<file path="src/rtl/pe_pkg.sv">
// Shared constants and helpers for the MSB-first priority encoder.
package pe_pkg;

  localparam int unsigned PE_WIDTH_DEFAULT = 8;

  // Index width for a w-input encoder; never below one bit.
  function automatic int unsigned pe_ow(input int unsigned w);
    return (w < 2) ? 1 : $clog2(w);
  endfunction

endpackage

</file>
<file path="src/rtl/pe_comb.sv">
// Combinational MSB-first priority scan; forced idle when disabled.
module pe_comb
  import pe_pkg::*;
#(
  parameter int unsigned WIDTH = PE_WIDTH_DEFAULT,
  parameter int unsigned OW    = pe_ow(WIDTH)
) (
  input  logic             EN,
  input  logic [WIDTH-1:0] I,
  output logic [OW-1:0]    idx_c,
  output logic             any_c
);

  // Ascending scan: the last set bit seen is the most significant one.
  // I is never examined while disabled, so unknown request bits cannot leak out.
  always_comb begin
    idx_c = '0;
    any_c = 1'b0;
    if (EN) begin
      for (int unsigned i = 0; i < WIDTH; i++) begin
        if (I[i]) begin
          idx_c = OW'(i);
          any_c = 1'b1;
        end
      end
    end
  end

endmodule

</file>
<file path="src/rtl/pe_design.sv">
// Registered priority encoder: one-cycle latency from EN/I to Y/V.
module pe_design
  import pe_pkg::*;
#(
  parameter int unsigned WIDTH = PE_WIDTH_DEFAULT,
  parameter int unsigned OW    = pe_ow(WIDTH)
) (
  input  logic             clk,
  input  logic             rst_n,
  input  logic             EN,
  input  logic [WIDTH-1:0] I,
  output logic [OW-1:0]    Y,
  output logic             V
);

  logic [OW-1:0] idx_c;
  logic          any_c;

  pe_comb #(
    .WIDTH (WIDTH),
    .OW    (OW)
  ) u_comb (
    .EN    (EN),
    .I     (I),
    .idx_c (idx_c),
    .any_c (any_c)
  );

  always_ff @(posedge clk or negedge rst_n) begin
    if (!rst_n) begin
      Y <= '0;
      V <= 1'b0;
    end else begin
      Y <= idx_c;
      V <= any_c;
    end
  end

endmodule

</file>
<file path="config.mk">
export PLATFORM = ihp-sg13g2
export DESIGN_NAME = pe_design
export DESIGN_NICKNAME = d
export VERILOG_FILES = /design/src/rtl/pe_pkg.sv /design/src/rtl/pe_comb.sv /design/src/rtl/pe_design.sv
export SDC_FILE = /design/constraint.sdc
export NUM_CORES = 1
export LEC_CHECK = 0
export BUFFER_PORTS_ARGS = -buffer_cell sg13g2_buf_4
export CAP_MARGIN = 15
export CORE_AREA = 24 24 87 90
export CTS_BUF_LIST = sg13g2_buf_4 sg13g2_buf_8 sg13g2_buf_16
export CTS_CLUSTER_DIAMETER = 120
export DETAILED_ROUTE_END_ITERATION = 10
export DIE_AREA = 0 0 111 114
export GPL_TIMING_DRIVEN = 0
export HOLD_SLACK_MARGIN = 0.02
export SYNTH_ARGS = -nofsm -noshare
export SYNTH_HDL_FRONTEND = slang
export SYNTH_SLANG_ARGS = --single-unit
</file>
<file path="constraint.sdc">
create_clock -name clk -period 0.85 [get_ports clk]
set_clock_uncertainty 0.15 [all_clocks]
set_input_delay 0.0425 -clock clk [delete_from_list [all_inputs] [get_ports clk]]
set_output_delay 0.0425 -clock clk [all_outputs]
set_load 0.02 [all_outputs]
</file>
==> impl_results.md, run 1 <==
- Drt wl/cell: 25.8 um
- RSZ-0062 raised after global routing: no
- FP Rows: 16
- Crit end category: register
- Final Worst Setup Slack: 0.0235 ns
- DR vias: 210
- Antenna Nets Post-Route: 0
- Num tapcells: 0
- CORE AREA: between 3000 and 4000 um2
- Final hold slack: -0.0287 ns
- Vias per cell: 5.12
- Postcts setup bufs: 0
- TritonCTS clock tree: built
- Status: finished with violations
- First-pass GRT wire length: ~1600 um
- Slew HR: 94.7%
- Total Routing Usage GR: 1.31%
- DR iter-0 viols: 12
- Vias in the first global route: 250
- Top cell type's share of synthesized area: 58.4%
- Final setup violation count: 0
- Mapped Cells: 19
- Net Count, Synth: 30
- Syn Area/Cell: 17.7 um2
- Initial Utilization: under 10%
- Port bufs: 14
- Final Slew Violations: 0
- Final RePlAce weighted congestion: 0.526
- Hold Path Class: primary input to register
- Peak VDD IR: 0.428 mV
- Drc violations: 0
- Worst EP required: 0.73 ns
- CP startpoint kind: primary input
- Pwr/cell area: 775 nW/um2
- Vert. Die Dim: 114 um
- Max-cap violations: 0
- Synthesis-stage register bit count: 4
- Synthesized cell area: 336 um2
- Most frequent cells in the layout: 15 x buf_4, 7 x dlygate4sd3_1, 4 x dfrbpq_1
- Design area: 684 um2
- Critical path type: primary input to register
- Initial antenna violation count: 0
- Unique masters post-synth: 11
- Finished Layout Cells: 41
- Nets@finish: 54
- Area Growth Syn to Fin: 104%
- Commonest non-fill, non-tap cell in the layout: buf_4
- Worst-margin pin slew: 0.133 ns
- Die W: 111 um
- Die ar.: 12700 um2
- Root Driver: buf_4
- Pin count of the biggest net entering global routing: 5
- Final Hold Vio Count: 2
- Yosys warns: 1
- Max-fanout violation count: 0
- I/O pin cnt: 15
- Pre-CTS WS: 0.180 ns
- 1st-pass router iterations: 2
- Post-Route WL: about 1100 um
- Dpl cells: 33
- Post-route clock period utilization: 97.2%
- Fillers: 281
- Share of cells above drive strength 1: 48.8%
- Failing checks: negative hold slack
- Post-route total power: 0.530 mW
- Synth top area cells: dfrbpq_1 58%, a21oi_1 8.1%, o21ai_1 5.4%
- Multi-input logic area: ~150 um2
- Reg area: 196 um2
- Clk sinks: 4
- Total negative slack: 0 ns
- CTS max path bufs: 2
- DP Area: around 540 um2
- Hpwl dp: 838 um
- FMAX: roughly 1200 MHz
- WP data arrival: around 0.7 ns
- CTS buffer count: 3
- Fin crit period: 0.827 ns
- Worst Path Max Fanout: 3
- Htree depth: 1
- GRT overflow: 0
- Area leader, netlist: dfrbpq_1
- Clk pin slew, worst setup/hold paths: 0.03 ns
- Ant diodes: 0
- Post-synthesis sequential area ratio: 58.4%
- Leakage: roughly 200 nW
## state kept, by name, summed over array words and instances, names as in the netlist
register / count
Y: 3
V: 1
## power by group
group	switching [mW]	internal, mW	total, mW
sequential	0.00214	0.264	0.266
combinational	0.0314	0.0547	0.0861
clock	0.0499	0.128	0.178
## cell type report
| class | instances | share of cell area, % |
|---|---|---|
| clock buffers | 3 | 6.37 |
| flip-flops and latches | 4 | 28.6 |
| inverters | 2 | 1.59 |
| multi-input cells | 13 | 21.2 |
| repair buffers | 19 | 42.2 |
## kinds of logic (layout without fill, tap and decap cells)
| kind of cell | count (synthesis) | count (layout) | synth area share (%) |
|---|---|---|---|
| AOI/OAI and AO/OA | 6 | 6 | 16.7 |
| buffers and inverters | 2 | 24 | 3.24 |
| DFF | 4 | 4 | 58.4 |
| and+or+nand+nor | 7 | 7 | 21.6 |
## per-stage QoR
step,util [%],hold WS (ns)
2_1_floorplan,-,-0.0105
3_3_place_gp,14.2,0.0790
3_5_place_dp,14.2,0.0837
4_1_cts,17.9,-0.0352
5_1_grt,18.0,-0.0191
6_report,18.0,-0.0287
## cells in the mapped netlist
library cell / n
dfrbpq_1: 4
a21oi_1: 3
inv_1: 2
nor2_1: 2
o21ai_1: 2
a22oi_1: 1
and2_1: 1
nand2b_2: 1
nor2_2: 1
nor2b_2: 1
nor4_1: 1
## routing by layer
layer	wire length (um)	track usage (%)
Metal2	369	2.28
Metal3	688	2.87
Metal5	0	0
Metal4	0	0
## final timing paths
check	cells past startpoint	slack, ns	to	start
setup / recovery	4	0.02	V	I[3]
hold / removal	3	-0.03	Y[0]	I[7]
max in group asynchronous	2	0.23	Y[1]	rst_n
min in group asynchronous	2	0.30	Y[0]	rst_n
## what timing repair did
| item | in CTS | in global routing |
|---|---|---|
| setup endpoints to repair | 0 | 2 |
| gates resized for setup | 0 | 2 |
| hold buffers | 6 | 2 |
| hold endpoints to repair | 8 | 3 |
## worst max-delay path: stages
cell	delay [ns]
dlygate4sd3_1	0.36
buf_4	0.08
nor4_2	0.14
a21oi_2	0.08
Power figures use the tool's default switching activity.
==> run 2, diff against run 1 <==
ABC_AREA = 1   (was default)
clock period = 0.8 ns   (was 0.85 ns; I/O delays follow)
==> run 2 against run 1 <==
  * The flow still finishes with violations (negative hold slack)
  * Core utilization up 0.14 points
  * Setup slack better by 0.028 ns
  * Critical path depth unchanged
  * Largest cell class unchanged
==> impl_results.md, run 2 <==
- Initial Utilization: 9.92%
- Final Slew Violations: 0
- Die ar.: 12700 um2
- Fin crit period: approximately 0.75 ns
- WL Metal4: 0 um
- Nets@finish: 59
- Max reg flops: 3
- Crit path cell chain: dlygate4sd3_1 -> buf_4 -> inv_1 -> a21oi_1
- Yosys warns: 1
- Design area: 689 um2
- Synthesized cell area: 377 um2
- Max-fanout violation count: 0
- Clk sinks: 4
- Final hold slack: -0.0410 ns
- Failing checks: negative hold slack
- TritonCTS clock tree: built
- Total Routing Usage GR: 1.38%
- Drc violations: 0
- Finished Layout Cells: 46
- Num tapcells: 0
- Share of cells above drive strength 1: 52.2%
- Post-CTS Hold Buffers: 5
- Syn Area/Cell: 15.1 um2
- CP startpoint kind: primary input
- I/O pin cnt: 15
- Most frequent cells in the layout: 17 x buf_4, 6 x inv_1, 5 x nand2_2
- Largest Register: Y
- Initial antenna violation count: 0
- Vert. Die Dim: ~110 um
- Vias in the first global route: approximately 260
- Final setup violation count: 0
- Highest metal used: Metal3
- Die W: ~110 um
- WHS Endpoint: V
- Area Growth Syn to Fin: 82.7%
- Mapped Cells: 25
- Fillers: 289
- Max-cap violations: 0
- Ant diodes: 0
- First-pass GRT wire length: around 1600 um
- Top FF cell, synth: dfrbpq_1
- Hold Path Class: primary input to register
- Total negative slack: 0 ns
- Largest regs: Y (3), V (1)
- Dpl cells: 39
- Synth top area cells: dfrbpq_1 52%, nand2_2 14%, inv_1 8.7%
- Worst-margin pin slew: 0.126 ns
- Peak VDD IR: 0.799 mV
- Combinational share of power: 15.7%
- Final RePlAce weighted congestion: 0.506
- Leakage: 198 nW
- Pin count of the biggest net entering global routing: 5
- Sw frac: 16.1%
- Htree depth: 1
- Hold Path Cell Cnt: 3
- Pint: 0.469 mW
- Wl on Metal2: 404 um
- RSZ-0062 raised after global routing: no
- Drt wl/cell: 22.0 um
- Crit end category: register
- Unique masters post-synth: 10
- Critical Path Slowest Stage Cell: dlygate4sd3_1
- Slew HR: 95.0%
- Post-Route WL: ~1000 um
- Clock power frac: 33.9%
- Worst EP required: 0.67 ns
- Area leader, netlist: dfrbpq_1
- Antenna Nets Post-Route: 0
- WP data arrival: 0.62 ns
- Postcts setup bufs: 0
- Vias per cell: 4.33
- Status: finished with violations
- Post-synthesis sequential area ratio: 51.9%
- Final Hold Vio Count: 3
- CORE AREA: 3800 um2
- 1st-pass router iterations: 3
- Critical path type: primary input to register
- Most frequent cells after synthesis: 6 x inv_1, 5 x nand2_2, 4 x dfrbpq_1
- Commonest non-fill, non-tap cell in the layout: buf_4
- GRT overflow: 0
- Worst Path Max Fanout: 4
- Reg area: roughly 200 um2
- CTS max path bufs: 2
- FP Rows: 16
- Multi-input logic area: 138 um2
- Delay of the slowest critical-path stage: 0.35 ns
- DP Area: between 500 and 600 um2
- DR iter-0 viols: 18
- Root Driver: buf_4
- NetSw: 0.0899 mW
- Part of the power in registers: 50.3%
- CTS buffer count: 3
- Min-delay src: I[0]
- Post-route clock period utilization: 93.6%
- Count leader, synth: inv_1
- DR vias: a little under 200
- Net Count, Synth: 36
- Port bufs: 14
- Clk pin slew, worst setup/hold paths: 0.03 ns
- Top cell type's share of synthesized area: a little over 50%
- FMAX: 1340 MHz
- WL Metal3: just over 600 um
- Synthesis-stage register bit count: 4
- Post-route total power: 0.559 mW
- Pwr/cell area: 810 nW/um2
[run 2: changes by cell type after synthesis, sizes merged]
cell | previous run | this run
a22oi | 1 | 0
inv | 2 | 7
nand2 | 0 | 5
nand2b | 1 | 0
nor2b | 1 | 0
o21ai | 2 | 1
[run 2: through the flow]
stage	setup slack [ns]	util, %
after floorplan	0.249	-
after global placement	0.140	15.3
after detailed placement	0.136	15.3
after CTS	0.0223	18.6
after global routing	0.0144	18.1
final	0.0510	18.1
[run 2: area by class of cell]
type,instances,area share [%]
inverter,7,6.32
multi-input combinational,14,20.0
clock buffer,3,6.32
timing repair buffer,18,38.9
sequential,4,28.4
[run 2: power groups by stage]
| stage | Combinational, mW | Sequential (mW) | Clock (mW) |
|---|---|---|---|
| after floorplan | 0.0192 | 0.290 | 0 |
| after global placement | 0.0771 | 0.283 | 0 |
| after detailed placement | 0.0774 | 0.283 | 0 |
| after CTS | 0.0922 | 0.281 | 0.193 |
| after global routing | 0.0975 | 0.282 | 0.203 |
| final | 0.0879 | 0.281 | 0.190 |
[run 2: worst max path at each step]
stage / start / to / slack (ns) / cells past startpoint
finish: EN / Y[1] / 0.05 / 4
global route: EN / V / 0.01 / 4
CTS: I[5] / Y[0] / 0.02 / 6
detailed placement: I[2] / Y[0] / 0.14 / 8
global placement: I[2] / Y[0] / 0.14 / 8
floorplan: I[2] / Y[0] / 0.25 / 7
[run 2: kinds of logic (layout without fill, tap and decap cells)]
group	count (synthesis)	count (layout)	synth area share (%)
AOI/OAI and AO/OA	4	4	11.1
buffers and inverters	7	28	11.5
DFF	4	4	51.9
and+or+nand+nor	10	10	25.5
[run 2: worst max-delay path, delay by kind of cell]
kind                   cells  cell delay (ns)
AO/OA/AOI/OAI              1             0.09
buffers and inverters      3             0.50
[run 2: repair_timing]
item,CTS,global route
endpoints found under the hold margin,8,2
resized for setup,0,0
endpoints found under the setup margin,0,1
[run 2: per-layer routing]
metal	vias to the layer above	track usage, %
Metal5	-	0
Metal4	0	0
Metal3	0	2.64
Metal2	77	2.89
Metal1	122	-
==> run 3, diff against run 2 <==
CELL_PAD_IN_SITES_DETAIL_PLACEMENT = 0   (was default)
CELL_PAD_IN_SITES_GLOBAL_PLACEMENT = 1   (was default)
PLACE_DENSITY_LB_ADDON = 0.1   (was default)
==> run 3 against run 2 <==
  * The run still ends with negative hold slack unresolved
  * Sequential power about the same
  * Die area is the same
  * Critical path depth unchanged
  * Routed wire length is 2.0% higher
  * Setup slack improved by 0.017 ns
  * Design area unchanged
  * Clock power down 2%
  * Largest cell class unchanged
  * Combinational power about the same
  * First-iteration DRC count decreased by 94%
  * Maximum frequency up 2.3%
  * Non-clock buffer count stayed put
==> impl_results.md, run 3 (same netlist as run 2, synthesis figures left out) <==
- Status: finished with violations
- Failing checks: negative hold slack
- Pre-CTS WS: 0.132 ns
- Post-Route WL: between 1000 and 1500 um
- Hold Path Class: primary input to register
- Max-fanout violation count: 0
- WP data arrival: 0.61 ns
- Leakage: 197 nW
- Final Util: 18.1%
- Final Slew Violations: 0
- Post-CTS Hold Buffers: 6
- Final hold slack: -0.0350 ns
- GRT overflow: 0
- Largest Register: Y
- Antenna Nets Post-Route: 0
- Clk sinks: 4
- CTS buffer count: 3
- Clk pin slew, worst setup/hold paths: 0.03 ns
- Initial antenna violation count: 0
- First-pass GRT wire length: 1750 um
- RSZ-0062 raised after global routing: no
- Ant diodes: 0
- Largest regs: Y (3), V (1)
- # resized after CTS: 0
- Die W: 111 um
- Final setup violation count: 0
- DR vias: 200
- Fin crit period: 0.732 ns
- Total Routing Usage GR: about 1.4%
- Pwr/cell area: 805 nW/um2
- Max-cap violations: 0
- Design area: 689 um2
- Min-delay src: I[0]
- Finished Layout Cells: 46
- Final Worst Setup Slack: 0.0679 ns
- Post-route clock period utilization: 91.5%
- I/O pin cnt: 15
- Drc violations: 0
- Num tapcells: 0
- Final RePlAce weighted congestion: 0.519
- Crit path cell chain: dlygate4sd3_1 -> buf_4 -> inv_1 -> a21oi_1
- Dpl cells: 39
- Final Hold Vio Count: 3
- Htree depth: 1
- Worst-margin pin slew: 0.147 ns
- Critical Path Slowest Stage Cell: dlygate4sd3_1
- Crit end category: register
- WHS Endpoint: V
- Pin count of the biggest net entering global routing: 5
- Buf/Inv on CP: 3
- Commonest non-fill, non-tap cell in the layout: buf_4
- DR iter-0 viols: 1
- Max reg flops: 3
- Worst Path Max Fanout: 4
- Delay-heaviest family, CP: buffers and inverters
- Root Driver: buf_4
- Peak VDD IR: 0.456 mV
- Die ar.: 12700 um2
- Slew HR: 94.1%
- TritonCTS clock tree: built
- Hold Path Cell Cnt: 3
- Port bufs: 14
- CTS max path bufs: 2
- FP Rows: 16
- Hpwl dp: 921 um
- 1st-pass router iterations: 2
- CORE AREA: around 3800 um2
- Area Growth Syn to Fin: 82.7%
- Initial Utilization: 9.92%
- Critical path type: primary input to register
- Nets@finish: around 60
- Vias per cell: 4.35
- CP startpoint kind: primary input
- Most frequent cells in the layout: 17 x buf_4, 6 x inv_1, 5 x nand2_2
- Share of cells above drive strength 1: 52.2%
- FMAX: 1370 MHz
- Delay of the slowest critical-path stage: 0.35 ns
- Worst EP required: 0.68 ns
- Total negative slack: 0 ns
- Vias in the first global route: about 270
- Post-route total power: 0.555 mW
- Vert. Die Dim: 114 um
- DP Area: 581 um2
- Drt wl/cell: ~22 um
run 3: cell counts in the layout (fill, tap and decap cells not counted):
Identical to the previous run, type by type.
run 3: worst max-delay path by stage:
stage	slack [ns]	cells past startpoint	startpoint	end
final	0.07	4	EN	V
after global routing	0.02	4	EN	V
after CTS	0.02	6	I[5]	Y[0]
after detailed placement	0.13	8	I[2]	Y[0]
after global placement	0.12	3	I[2]	V
after floorplan	0.25	7	I[2]	Y[0]
run 3: layout make-up:
type	count	area, um2
fillers	288	3110
clock buffers	3	43.5
repair buffers	18	269
flip-flops and latches	4	196
multi-input cells	14	138
inverters	7	43.5
run 3: layer usage:
| metal | GRT usage, % | vias up | routed length, um |
|---|---|---|---|
| Metal4 | 0 | 0 | 0 |
| Metal5 | 0 | - | 0 |
| Metal3 | 2.10 | 0 | 436 |
| Metal1 | - | 122 | - |
| Metal2 | 3.74 | 78 | 596 |
run 3: where the power goes:
group          switching (mW)  internal (mW)
clock network          0.0498          0.136
logic                  0.0343         0.0535
registers             0.00224          0.279
run 3: what timing repair did:
item	in CTS	in global routing
setup buffers	0	0
endpoints found under the setup margin	0	2
endpoints found under the hold margin	8	1
